### src/rtl/control_pkg.sv
// Shared encodings for the instruction sequencer: state codes, instruction
// classes, and the per-class decode helpers used by the sequencer FSM.
package control_pkg;

    typedef enum logic [3:0] {
        ST_IDLE      = 4'd0,
        ST_FETCH     = 4'd1,
        ST_DECODE    = 4'd2,
        ST_EXECUTE   = 4'd3,
        ST_MEM       = 4'd4,
        ST_LATCH     = 4'd5,
        ST_WRITEBACK = 4'd6,
        ST_HALT      = 4'd7,
        ST_FAULT     = 4'd8
    } state_e;

    // Instruction classes as produced by the decoder; anything above IT_UPC is illegal.
    localparam logic [31:0] IT_R   = 32'd0;
    localparam logic [31:0] IT_I   = 32'd1;
    localparam logic [31:0] IT_S   = 32'd2;
    localparam logic [31:0] IT_B   = 32'd3;
    localparam logic [31:0] IT_U   = 32'd4;
    localparam logic [31:0] IT_L   = 32'd5;
    localparam logic [31:0] IT_J   = 32'd6;
    localparam logic [31:0] IT_JR  = 32'd7;
    localparam logic [31:0] IT_UPC = 32'd8;

    function automatic logic is_legal(input logic [31:0] it);
        return it <= IT_UPC;
    endfunction

    function automatic logic is_mem(input logic [31:0] it);
        return (it == IT_S) || (it == IT_L);
    endfunction

    function automatic logic is_writer(input logic [31:0] it);
        return is_legal(it) && (it != IT_S) && (it != IT_B);
    endfunction

    // Operand latch strobes as {a, b, pass}.
    function automatic logic [2:0] operand_mask(input logic [31:0] it);
        logic [2:0] m;
        m = 3'b000;
        case (it)
            IT_R, IT_I, IT_L: m = 3'b110;
            IT_S, IT_B:       m = 3'b111;
            IT_U, IT_JR:      m = 3'b100;
            default:          m = 3'b000;
        endcase
        return m;
    endfunction

endpackage

### src/rtl/seq_control_wait_timer.sv
// Memory wait-state watchdog: down-counter loaded while idle, counting cycles
// without ack during a request. MAX_WAIT of 0 never expires.
module wait_timer #(
    parameter int unsigned MAX_WAIT = 15
) (
    input  logic clk,
    input  logic reset,
    input  logic clear_i,
    input  logic ack_i,
    output logic expired_o
);
    localparam int unsigned W = (MAX_WAIT < 2) ? 1 : $clog2(MAX_WAIT + 1);

    logic [W-1:0] cnt_q, cnt_d;

    always_comb begin
        cnt_d = cnt_q;
        if (clear_i) begin
            cnt_d = W'(MAX_WAIT);
        end else if (!ack_i && (cnt_q != '0)) begin
            cnt_d = cnt_q - W'(1);
        end
    end

    always_ff @(posedge clk) begin
        if (reset) begin
            cnt_q <= W'(MAX_WAIT);
        end else begin
            cnt_q <= cnt_d;
        end
    end

    // Terminal count is 1: this cycle would be the MAX_WAIT-th without ack.
    assign expired_o = (MAX_WAIT != 0) && !clear_i && !ack_i && (cnt_q == W'(1));

endmodule

### src/rtl/seq_control.sv
// Multi-cycle instruction sequencer: fetch over req/ack, decode, execute,
// optional memory stage, operand latch and write-back, with halt and fault.
//
// state     | meaning
// IDLE      | after reset, waiting to start
// FETCH     | instruction read request, IR captured on ack
// DECODE    | itype legality check
// EXECUTE   | ALU operand latch strobes
// MEM       | load/store data access
// LATCH     | write-back data capture
// WRITEBACK | register write, PC advance, retire
// HALT      | stopped at instruction boundary
// FAULT     | bus timeout or illegal itype, sticky until reset
module seq_control
    import control_pkg::*;
#(
    parameter int unsigned XLEN     = 32,
    parameter int unsigned ITYPE_W  = 5,
    parameter int unsigned MAX_WAIT = 15,
    parameter int unsigned CNT_W    = 32
) (
    input  logic               clk,
    input  logic               reset,
    input  logic               halt_i,
    output logic [3:0]         stage_o,
    output logic               mem_req_o,
    output logic               mem_we_o,
    output logic [XLEN-1:0]    mem_addr_o,
    output logic [XLEN-1:0]    mem_wdata_o,
    input  logic [XLEN-1:0]    mem_rdata_i,
    input  logic               mem_ack_i,
    input  logic [XLEN-1:0]    pc_i,
    input  logic [XLEN-1:0]    alu_res_i,
    input  logic [XLEN-1:0]    store_data_i,
    output logic [XLEN-1:0]    ir_o,
    input  logic [ITYPE_W-1:0] itype_i,
    output logic               readin_a_o,
    output logic               readin_b_o,
    output logic               readin_pass_o,
    output logic [XLEN-1:0]    load_data_o,
    output logic               wd_q_readin_o,
    output logic               wd_q_o,
    output logic               pc_readin_o,
    output logic               fault_o,
    output logic [CNT_W-1:0]   retired_o
);
    state_e            state_q, state_d;
    logic [XLEN-1:0]   ir_q, ir_d;
    logic [XLEN-1:0]   load_data_q, load_data_d;
    logic [CNT_W-1:0]  retired_q, retired_d;
    logic [31:0]       it;
    logic              timer_clear;
    logic              timer_expired;

    assign it          = 32'(itype_i);
    assign timer_clear = (state_q != ST_FETCH) && (state_q != ST_MEM);

    wait_timer #(.MAX_WAIT(MAX_WAIT)) u_wait_timer (
        .clk       (clk),
        .reset     (reset),
        .clear_i   (timer_clear),
        .ack_i     (mem_ack_i),
        .expired_o (timer_expired)
    );

    always_comb begin
        state_d       = state_q;
        ir_d          = ir_q;
        load_data_d   = load_data_q;
        retired_d     = retired_q;
        mem_req_o     = 1'b0;
        mem_we_o      = 1'b0;
        mem_addr_o    = '0;
        mem_wdata_o   = '0;
        readin_a_o    = 1'b0;
        readin_b_o    = 1'b0;
        readin_pass_o = 1'b0;
        wd_q_readin_o = 1'b0;
        wd_q_o        = 1'b0;
        pc_readin_o   = 1'b0;
        fault_o       = 1'b0;
        case (state_q)
            ST_IDLE: state_d = halt_i ? ST_HALT : ST_FETCH;
            ST_FETCH: begin
                mem_req_o  = 1'b1;
                mem_addr_o = pc_i;
                if (mem_ack_i) begin
                    ir_d    = mem_rdata_i;
                    state_d = ST_DECODE;
                end else if (timer_expired) begin
                    state_d = ST_FAULT;
                end
            end
            ST_DECODE: state_d = is_legal(it) ? ST_EXECUTE : ST_FAULT;
            ST_EXECUTE: begin
                {readin_a_o, readin_b_o, readin_pass_o} = operand_mask(it);
                state_d = is_mem(it) ? ST_MEM : ST_LATCH;
            end
            ST_MEM: begin
                mem_req_o   = 1'b1;
                mem_we_o    = (it == IT_S);
                mem_addr_o  = alu_res_i;
                mem_wdata_o = store_data_i;
                if (mem_ack_i) begin
                    if (it == IT_L) begin
                        load_data_d = mem_rdata_i;
                    end
                    state_d = ST_LATCH;
                end else if (timer_expired) begin
                    state_d = ST_FAULT;
                end
            end
            ST_LATCH: begin
                wd_q_readin_o = is_writer(it);
                state_d       = ST_WRITEBACK;
            end
            ST_WRITEBACK: begin
                wd_q_o      = is_writer(it);
                pc_readin_o = 1'b1;
                retired_d   = retired_q + CNT_W'(1);
                state_d     = halt_i ? ST_HALT : ST_FETCH;
            end
            ST_HALT:  state_d = halt_i ? ST_HALT : ST_FETCH;
            ST_FAULT: fault_o = 1'b1;
            default:  state_d = ST_FAULT;
        endcase
    end

    always_ff @(posedge clk) begin
        if (reset) begin
            state_q     <= ST_IDLE;
            ir_q        <= '0;
            load_data_q <= '0;
            retired_q   <= '0;
        end else begin
            state_q     <= state_d;
            ir_q        <= ir_d;
            load_data_q <= load_data_d;
            retired_q   <= retired_d;
        end
    end

    assign stage_o     = state_q;
    assign ir_o        = ir_q;
    assign load_data_o = load_data_q;
    assign retired_o   = retired_q;

endmodule

### config.mk
export PLATFORM = ihp-sg13g2
export DESIGN_NAME = seq_control
export DESIGN_NICKNAME = d
export VERILOG_FILES = /design/src/rtl/control_pkg.sv /design/src/rtl/seq_control_wait_timer.sv /design/src/rtl/seq_control.sv
export SDC_FILE = /design/constraint.sdc
export NUM_CORES = 1
export LEC_CHECK = 0
export ABC_AREA = 1
export BUFFER_PORTS_ARGS = -buffer_cell sg13g2_buf_1
export CORE_ASPECT_RATIO = 1.25
export CORE_MARGIN = 22
export CORE_UTILIZATION = 41
export CTS_CLUSTER_DIAMETER = 40
export CTS_CLUSTER_SIZE = 6
export DETAILED_ROUTE_END_ITERATION = 7
export GPL_TIMING_DRIVEN = 0
export PLACE_DENSITY = 0.7
export SLEW_MARGIN = 20
export SYNTH_ARGS = -nofsm -noshare
export SYNTH_HDL_FRONTEND = slang
export SYNTH_HIERARCHICAL = 1
export SYNTH_SLANG_ARGS = --single-unit
### constraint.sdc
create_clock -name clk -period 1.7 [get_ports clk]
set_input_delay 0.085 -clock clk [delete_from_list [all_inputs] [get_ports clk]]
set_output_delay 0.085 -clock clk [all_outputs]
set_load 0.05 [all_outputs]
==> results of run 1 <==
[cells by family after synthesis]
| kind of cell | count (synthesis) | share of synthesized area |
|---|---|---|
| AOI/OAI and AO/OA | 178 | 0.1648 |
| xor gates and xnor gates | 1 | 0.001481 |
| buffers and inverters | 176 | 0.1094 |
| DFF | 104 | 0.5199 |
| other | 2 | 0.001481 |
| and+or+nand+nor | 239 | 0.2029 |
[layout by cell type, fill, tap and decap left out, types with 2 or more instances in the layout]
cell           synthesis  layout
buf_1                 29     353
inv_1                133     141
dfrbpq_1             104     104
tiehi                  2     104
o21ai_1              102     102
nand2_1               77      77
a21oi_1               76      76
nor2_1                52      50
nor2b_1               42      42
nor3_1                32      32
dlygate4sd3_1          0      32
buf_2                  7      24
buf_16                 0      16
nand3_1               11      11
nor2_2                 5       7
nand2_2                5       5
inv_4                  2       3
inv_2                  4       3
nor4_1                 2       2
nand2b_1               2       2
nor2b_2                2       2
buf_8                  1       2
and2_1                 2       2
nand4_1                2       2
[per-layer routing]
layer | vias to the layer above | track usage
Metal4 | 0 | 0.002595
Metal1 | 3171 | -
Metal2 | 2562 | 0.2398
Metal5 | - | 0
Metal3 | 76 | 0.1520
[state kept, by name, summed over array words and instances (netlist names)]
name / flops
load_data_o: 32
ir_o: 32
u_wait_timer/cnt_q: 4
stage_o: 4
retired_o: 32
[path summary, 6_finish.rpt]
kind	from	endpoint	slack [ns]	cells past startpoint
max	stage_o[3]$_SDFFE_PP0N_	mem_addr_o[30]	0.13	7
min reg2reg	load_data_o[5]$_SDFFE_PP0P_	load_data_o[5]$_SDFFE_PP0P_	0.28	2
max reg2reg	stage_o[1]$_SDFFE_PP0N_	load_data_o[11]$_SDFFE_PP0P_	0.14	13
min	reset	u_wait_timer/cnt_q[3]$_SDFFE_PP1P_	0.05	3
[metrics by stage]
| stage | setup TNS, ns | area [um2] | total power, mW |
|---|---|---|---|
| floorplan | 0 | 10540 | 5.574 |
| global placement | 0 | 12780 | 6.238 |
| detailed placement | -0.8485 | 13020 | 6.333 |
| CTS | 0 | 14340 | 8.549 |
| global route | -0.001907 | 14390 | 8.853 |
| finish | 0 | 14390 | 8.534 |
[power by group]
group | total [mW] | internal [mW] | switching [mW]
Sequential | 3.70 | 3.61 | 0.0916
Combinational | 2.69 | 0.639 | 2.05
Clock | 2.15 | 1.42 | 0.727
Total | 8.53 | 5.67 | 2.87
[synthesized netlist by cell type, types with 2 or more instances]
cell type,count,share of area
and2_1,2,0.0019
nor3_1,32,0.030
nor4_1,2,0.0022
tiehi,2,0.0015
buf_2,7,0.0065
nor2b_1,42,0.039
inv_4,2,0.0022
dfrbpq_1,104,0.52
o21ai_1,102,0.094
buf_1,29,0.021
nand2_1,77,0.057
nor2_2,5,0.0056
inv_2,4,0.0030
nand2_2,5,0.0056
a21oi_1,76,0.070
nand4_1,2,0.0022
nor2_1,52,0.039
inv_1,133,0.074
nor2b_2,2,0.0026
nand3_1,11,0.010
nand2b_1,2,0.0019
[layout make-up]
class	count	area [um2]
tie cells	104	754.8
fillers	1285	9047
multi-input cells	418	3625
plain buffers	37	303.0
repair buffers	374	3037
flip-flops and latches	104	5095
inverters	139	778.4
clock buffers	17	749.3
clock inverters	8	43.55
[timing repair]
action / CTS / global route
hold buffers: 32 / 0
gates cloned: 0 / 0
pin swaps: 0 / 0
gates resized for setup: 3 / 19
hold endpoints to repair: 49 / 0
endpoints found under the setup margin: 24 / 72
[worst reg2reg max path, delay by kind of cell (launching register included)]
kind | cells | stage delay [ns]
AND/OR/NAND/NOR | 4 | 0.28
flip-flops | 1 | 0.22
buffers and inverters | 7 | 0.74
AO/OA/AOI/OAI | 2 | 0.20
==> impl_metrics.yaml, run 1 <==
clocking:
  numCtsBuffers: 17
  clk_latency_ns: 0.29
  cts_sinks: 104
  tritoncts: "built"
  cts_setup_buffers: 0
  cts_max_level: 4
  clockBufferDepth: 2
  clkTransAtPathRegs_ns: 0.03
  root_buffer: "buf_8"
detailed_routing:
  drc: 0
  vias: 5809
  wl_metal3_um: 12970
  drt-total-wl_um: 28880
  wl_metal2_um: 15340
  wl_per_cell_um: 24.05
  wl_metal4_um: 575
  top_layer_used: "Metal4"
  drtPass1Iterations: 4
  drtIter0Drc: 271
  drtAntennaViolNets: 0
  viasPerCell: 4.837
setup_path:
  crit_top_cell: "buf_1"
  slowest_stage: "buf_1"
  critPathRequiredTime_ns: 1.62
  crit_buf_inv: 4
  critPathKind: "flop to primary output"
  slowest_delay_ns: 0.23
  cp-end-kind: "primary output"
  cp-start-kind: "flop"
  crit_chain: "nor2_1, nand2_1, buf_1, buf_1, buf_1, o21ai_1, buf_1"
  cp.arrival_ns: 1.49
  cp_max_fo: 8
  path_delay_family: "buffers and inverters"
sta:
  hold_violations: 0
  setup_viol_count_final: 0
  clock_skew_ns: 0.003036
  drv_fanout: 1
  slew_violations: 0
  hold_ws_ns: 0.05283
  maxSlewHeadroom: 0.8930
  timing.fmax_mhz: 636.0
  fin_crit_sh: 0.9249
  worst_slack_ns: 0.1277
  period_needed_ns: 1.572
  worst_pin_slew_ns: 0.2682
final_layout:
  fin_nets: 1332
  drive_gt1_frac: 0.05495
  fin_util: 0.6139
  syn_to_final_growth_pct: 46.81
  finish.cell_count_without_fillers: 1201
  diodes: 0
global_routing:
  grt_pass1_vias: 5848
  grt_util_all_layers: 0.09611
  grt_max_degree: 17
  grt_antenna_before_repair: 0
  grt-ovfl-total: 0
  grt_pass1_wl_um: 42320
yosys:
  synth_area_um2: 9800
  avgSynthCellArea_um2: 14.00
  ys_seq_elements: 104
  ys_types: 28
  synth_cells: 700
  synthFlopType: "dfrbpq_1"
  ys_seq_area_frac: 0.5199
  yosys_warnings: 4
place:
  hpwl_um: 24140
  portBuffers: 309
  gp_congestion: 0.6507
  pre_cts_slack_ns: -0.07649
  dp.cells: 1144
floorplanning:
  die_h_um: 216.9
  ios: 310
  rows: 45
  coreArea_um2: 23430
  tapCellCount: 0
  die_area_um2: 39530
  chipWidth_um: 182.3
  floorplan.initialDensity: 0.4182
power:
  power_density_nw_per_um2: 593.2
  vdd_drop_max_mv: 7.684
  p_leak_nw: 639.5
worst_hold_path:
  hold_class: "input pin to flop"
run_status:
  outcome: "finished with violations"
  violations: "fanout limit"
flow_run:
  max-cap-violations: 0
Note: power is estimated with default switching activity, not from simulation.
==> run 2: changes to the inputs <==
--- a/config.mk
+++ b/config.mk
@@ -9,12 +9,12 @@
 export BUFFER_PORTS_ARGS = -buffer_cell sg13g2_buf_1
 export CORE_ASPECT_RATIO = 1.25
 export CORE_MARGIN = 22
-export CORE_UTILIZATION = 41
+export CORE_UTILIZATION = 42
 export CTS_CLUSTER_DIAMETER = 40
 export CTS_CLUSTER_SIZE = 6
 export DETAILED_ROUTE_END_ITERATION = 7
 export GPL_TIMING_DRIVEN = 0
-export PLACE_DENSITY = 0.7
+export PLACE_DENSITY = 0.71
 export SLEW_MARGIN = 20
 export SYNTH_ARGS = -nofsm -noshare
 export SYNTH_HDL_FRONTEND = slang
==> run 2 against run 1 <==
The run still ends with fanout limit unresolved. Clock-buffer cell count unchanged. Highest routed layer is now Metal5. Critical path depth increased by 2. Via count increased by 0.14%.
==> impl_metrics.yaml, run 2 (synthesis results as in run 1) <==
power:
  p_int_mw: 5.657
  vdd_drop_max_mv: 7.654
  p_leak_nw: 620.8
  clockPowerShare: 0.252
  p_sw_mw: 2.830
  total_power_mw: 8.487
  p_seq_frac: 0.436
  p_comb_frac: 0.312
  power_density_nw_per_um2: 590.3
  switching_share: 0.3334
setup_path:
  cp_max_fo: 8
  rrSetupSlack_ns: 0.17
  crit_chain: "nor2_1, inv_1, nor2_1, buf_4, buf_1, buf_1, nand2_1, o21ai_1, buf_1"
  crit_top_cell: "buf_1"
  crit_buf_inv: 5
  critPathKind: "flop to primary output"
  path_delay_family: "buffers and inverters"
  rr_worst_depth: 13
  cp-start-kind: "flop"
  r2r_start: "stage_o[1]$_SDFFE_PP0N_"
  cp.arrival_ns: 1.49
  critPathRequiredTime_ns: 1.62
  slowest_stage: "buf_1"
  slowest_delay_ns: 0.24
  cp-end-kind: "primary output"
  r2r_end: "load_data_o[20]$_SDFFE_PP0P_"
detailed_routing:
  drt-total-wl_um: 28150
  vias: 5817
  wl_per_cell_um: 23.44
  drtPass1Iterations: 5
  drtAntennaViolNets: 0
  drtIter0Drc: 196
  drc: 0
  viasPerCell: 4.843
sta:
  drv_fanout: 1
  worst_pin_slew_ns: 0.2753
  slew_violations: 0
  period_needed_ns: 1.580
  fin_crit_sh: 0.9292
  hold_violations: 0
  rsz0062_at_grt: "false"
  clock_skew_ns: 0.004807
  setup_viol_count_final: 0
  timing.fmax_mhz: 633.1
  maxSlewHeadroom: 0.8902
final_layout:
  fin_nets: 1332
  finish.cell_count_without_fillers: 1201
  layout_commonest_cell: "buf_1"
  syn_to_final_growth_pct: 46.71
  drive_gt1_frac: 0.05079
  diodes: 0
  most-common-layout-cells: "358 x buf_1, 141 x inv_1, 104 x dfrbpq_1, 104 x tiehi, 102 x o21ai_1"
clocking:
  numCtsBuffers: 17
  clk_latency_ns: 0.30
  cts_max_level: 4
  cts_sinks: 104
  clkTransAtPathRegs_ns: 0.03
  root_buffer: "buf_8"
  tritoncts: "built"
  clockBufferDepth: 2
global_routing:
  grt_pass1_wl_um: 41830
  grt_pass1_vias: 5738
  grt_util_all_layers: 0.09703
  grt_max_degree: 17
  grt_antenna_before_repair: 0
  grt-ovfl-total: 0
worst_hold_path:
  hold_class: "input pin to flop"
  min_from: "reset"
  holdPathEnd: "u_wait_timer/cnt_q[3]$_SDFFE_PP1P_"
  holdPathStages: 3
place:
  gp_congestion: 0.6463
  portBuffers: 309
  dp.cells: 1144
  hpwl_um: 23810
floorplanning:
  ios: 310
  die_area_um2: 38790
  chipWidth_um: 180.6
  rows: 45
  die_h_um: 214.8
  floorplan.initialDensity: 0.4226
  tapCellCount: 0
  coreArea_um2: 23190
run_status:
  violations: "fanout limit"
  outcome: "finished with violations"
flow_run:
  max-cap-violations: 0
[run 2: power groups by stage]
stage / clock [mW] / combinational [mW] / sequential, mW
after CTS: 2.18 / 2.64 / 3.70
after global placement: 0 / 2.51 / 3.72
after global routing: 2.27 / 2.84 / 3.71
after detailed placement: 0 / 2.59 / 3.73
after floorplan: 0 / 1.52 / 4.06
final: 2.14 / 2.65 / 3.70
[run 2: layer usage]
layer / vias up / global-route usage / wire length, um
Metal4: 4 / 0.001068 / 786
Metal3: 111 / 0.1499 / 12360
Metal5: - / 0 / 18
Metal1: 3173 / - / -
Metal2: 2529 / 0.2504 / 14990
[run 2: cell type report]
| class | count | area, um2 |
|---|---|---|
| buffer | 37 | 304.8 |
| timing repair buffer | 374 | 3026 |
| inverter | 139 | 778.4 |
| multi-input combinational | 418 | 3625 |
| tie | 104 | 754.8 |
| fill | 1294 | 8811 |
| clock buffer | 17 | 749.3 |
| sequential | 104 | 5095 |
| clock inverter | 8 | 43.55 |
[run 2: timing repair]
action,in CTS,in global routing
hold endpoints to repair,46,0
resized for setup,4,13
pin swaps,0,0
setup endpoints to repair,22,71
setup buffers,0,0
hold buffers,32,0
[run 2: stage by stage]
stage	hold slack (ns)	TNS [ns]	setup slack, ns	utilization	instance area (um2)
detailed placement	0.2605	-0.3955	-0.03847	0.5616	13020
finish	0.04420	0	0.1204	0.6200	14380
floorplan	0.1840	0	0.09395	-	10540
global route	0.04330	0	0.0003724	0.6200	14380
CTS	0.03612	0	0.005917	0.6186	14340
global placement	0.2594	0	0.2372	0.5513	12780
[run 2: how the worst max path moves through the flow]
| stage | start | endpoint | cells past startpoint |
|---|---|---|---|
| 6_report | stage_o[1]$_SDFFE_PP0N_ | mem_addr_o[28] | 9 |
| 5_1_grt | stage_o[1]$_SDFFE_PP0N_ | mem_addr_o[16] | 9 |
| 4_1_cts | stage_o[3]$_SDFFE_PP0N_ | ir_o[25]$_SDFFE_PP0P_ | 10 |
| 3_5_place_dp | stage_o[1]$_SDFFE_PP0N_ | load_data_o[8]$_SDFFE_PP0P_ | 13 |
| 3_3_place_gp | stage_o[1]$_SDFFE_PP0N_ | load_data_o[27]$_SDFFE_PP0P_ | 10 |
| 2_1_floorplan | stage_o[1]$_SDFFE_PP0N_ | retired_o[16]$_SDFFE_PP0P_ | 13 |
[run 2: tightest hold or removal path: stages]
cell	delay (ns)
buf_1	0.06
nor2_1	0.08
nand2_1	0.05
==> run 3: changes to the inputs <==
--- a/config.mk
+++ b/config.mk
@@ -5,7 +5,7 @@
 export SDC_FILE = /design/constraint.sdc
 export NUM_CORES = 1
 export LEC_CHECK = 0
-export ABC_AREA = 1
+export ABC_AREA = 0
 export BUFFER_PORTS_ARGS = -buffer_cell sg13g2_buf_1
 export CORE_ASPECT_RATIO = 1.25
 export CORE_MARGIN = 22
@@ -14,7 +14,7 @@
 export CTS_CLUSTER_SIZE = 6
 export DETAILED_ROUTE_END_ITERATION = 7
 export GPL_TIMING_DRIVEN = 0
-export PLACE_DENSITY = 0.71
+export PLACE_DENSITY = 0.7
 export SLEW_MARGIN = 20
 export SYNTH_ARGS = -nofsm -noshare
 export SYNTH_HDL_FRONTEND = slang
==> run 3 against run 2 <==
The flow still finishes with violations (fanout limit). Die area increased by 2.7%. Highest routed layer is now Metal4. Register-to-register slack got worse by 0.06 ns. Worst setup slack got worse by 0.048 ns.
==> impl_metrics.yaml, run 3 <==
setup_path:
  cp_max_fo: 8
  slowest_stage: "dfrbpq_2"
  cp.arrival_ns: 1.54
  crit_chain: "buf_8, nor2b_2, and2_1, buf_4, buf_8, buf_4, buf_1, buf_4, and2_1, buf_2"
  critPathRequiredTime_ns: 1.62
  crit_top_cell: "buf_4"
  cp-start-kind: "flop"
  slowest_delay_ns: 0.19
  critPathKind: "flop to primary output"
  cp-end-kind: "primary output"
yosys:
  yosys.area.top_type_share: 0.5022
  synth_common_cells: "149 x nand2_1, 104 x dfrbpq_1, 85 x a21oi_1"
  avgSynthCellArea_um2: 15.17
  synth_area_leaders: "dfrbpq_1 50%, nand2_1 11%, a21oi_1 7.6%"
  synth_area_um2: 10150
  yosys_warnings: 4
  synthFlopType: "dfrbpq_1"
  ys_types: 34
  synth_area_leader_cell: "dfrbpq_1"
  ys_seq_area_frac: 0.5022
  synth_cells: 669
  yosysMostFrequentCell: "nand2_1"
  ys_seq_elements: 104
run_status:
  violations: "fanout limit"
  outcome: "finished with violations"
detailed_routing:
  drc: 0
  drtPass1Iterations: 5
  wl_per_cell_um: 27.07
  drt-total-wl_um: 31870
  vias: 6262
  viasPerCell: 5.320
  drtIter0Drc: 323
  drtAntennaViolNets: 0
sta:
  hold_violations: 0
  clock_skew_ns: 0.01072
  timing.fmax_mhz: 614.5
  fin_crit_sh: 0.9573
  drv_fanout: 1
  worst_pin_slew_ns: 0.2970
  maxSlewHeadroom: 0.8816
  setup_viol_count_final: 0
  worst_slack_ns: 0.07260
  period_needed_ns: 1.627
  slew_violations: 0
final_layout:
  fin_nets: 1308
  syn_to_final_growth_pct: 48.68
  seqCellArea_um2: 5098
  fill_cells: 1262
  most-common-layout-cells: "313 x buf_1, 149 x nand2_1, 104 x tiehi"
  layout_commonest_cell: "buf_1"
  drive_gt1_frac: 0.1003
  multiInputGateArea_um2: 4324
  fin_area_um2: 15080
  diodes: 0
floorplanning:
  die_area_um2: 39860
  coreArea_um2: 23600
  tapCellCount: 0
  rows: 45
  chipWidth_um: 183.0
  floorplan.initialDensity: 0.4300
  ios: 310
  die_h_um: 217.8
clocking:
  tritoncts: "built"
  clk_latency_ns: 0.30
  numCtsBuffers: 17
  cts_max_level: 4
  cts_sinks: 104
  root_buffer: "buf_8"
  clockBufferDepth: 2
  clkTransAtPathRegs_ns: 0.03
place:
  pre_cts_slack_ns: -0.06586
  placed_area_um2: 13400
  portBuffers: 309
  hpwl_um: 26090
  gp_congestion: 0.7148
flow_run:
  max-cap-violations: 0
power:
  vdd_drop_max_mv: 12.59
  p_leak_nw: 613.4
  power_density_nw_per_um2: 580.8
global_routing:
  grt_pass1_wl_um: 45990
  grt_pass1_vias: 6067
  grt_antenna_before_repair: 0
  grt-ovfl-total: 0
  grt_util_all_layers: 0.1040
  grt_max_degree: 17
worst_hold_path:
  hold_class: "input pin to flop"
-- run 3: logic make-up after synthesis --
family | synth area share
other cells | 0.001431
flops | 0.5022
buf+inv | 0.07208
compound gates | 0.1381
simple gates | 0.2604
xor+xnor | 0.02575
-- run 3: layout make-up --
| cell class | count | area share |
|---|---|---|
| plain buffers | 50 | 0.03584 |
| multi-input cells | 470 | 0.2866 |
| clock buffers | 17 | 0.04968 |
| clock inverters | 8 | 0.002887 |
| tie cells | 104 | 0.05004 |
| repair buffers | 381 | 0.2214 |
| flip-flops and latches | 104 | 0.3380 |
| inverters | 43 | 0.01552 |
-- run 3: worst max-delay path: cells and delay by family (launching register included) --
| family | cells | cell delay (ns) |
|---|---|---|
| buffers and inverters | 7 | 0.74 |
| and+or+nand+nor | 3 | 0.31 |
| DFF | 1 | 0.19 |
-- run 3: path summary, 6_finish.rpt --
| kind | start | endpoint | slack [ns] | depth (start not counted) |
|---|---|---|---|---|
| worst min register to register | ir_o[3]$_SDFFE_PP0P_ | ir_o[3]$_SDFFE_PP0P_ | 0.29 | 2 |
| worst max-delay path | stage_o[2]$_SDFFE_PP0N_ | mem_wdata_o[21] | 0.07 | 10 |
| worst min-delay path | reset | u_wait_timer/cnt_q[2]$_SDFFE_PP1P_ | 0.05 | 3 |
| worst max register to register | stage_o[0]$_SDFFE_PP0N_ | retired_o[14]$_SDFFE_PP0P_ | 0.11 | 11 |
-- run 3: per-layer routing --
layer	up-vias	wire length, um	GRT usage
Metal1	3221	-	-
Metal4	0	1281	0
Metal2	2866	16710	0.2752
Metal5	-	0	0
Metal3	175	13880	0.1539
-- run 3: repair_timing --
item,in CTS,in global routing
gates resized for setup,74,29
setup endpoints to repair,65,68
hold buffers,32,0
setup buffers,0,3
hold endpoints to repair,63,0
pin swaps,0,2
-- run 3: report_power, final --
part | internal, mW | switching (mW) | total (mW)
combinational | 1.00 | 2.02 | 3.03
sequential | 3.52 | 0.0715 | 3.59
clock | 1.42 | 0.724 | 2.15
-- run 3: per-stage QoR --
stage               hold slack (ns)  total power [mW]   TNS, ns  utilization  cells
finish                      0.05049             8.761         0       0.6393   1177
global route                0.06386             9.084  -0.07099       0.6393   1177
CTS                         0.04146             8.679  -0.03131       0.6324   1174
detailed placement           0.2659             6.301   -0.2082       0.5678   1117
global placement             0.2653             6.204         0       0.5564   1080
floorplan                    0.1908             5.543         0            -    771
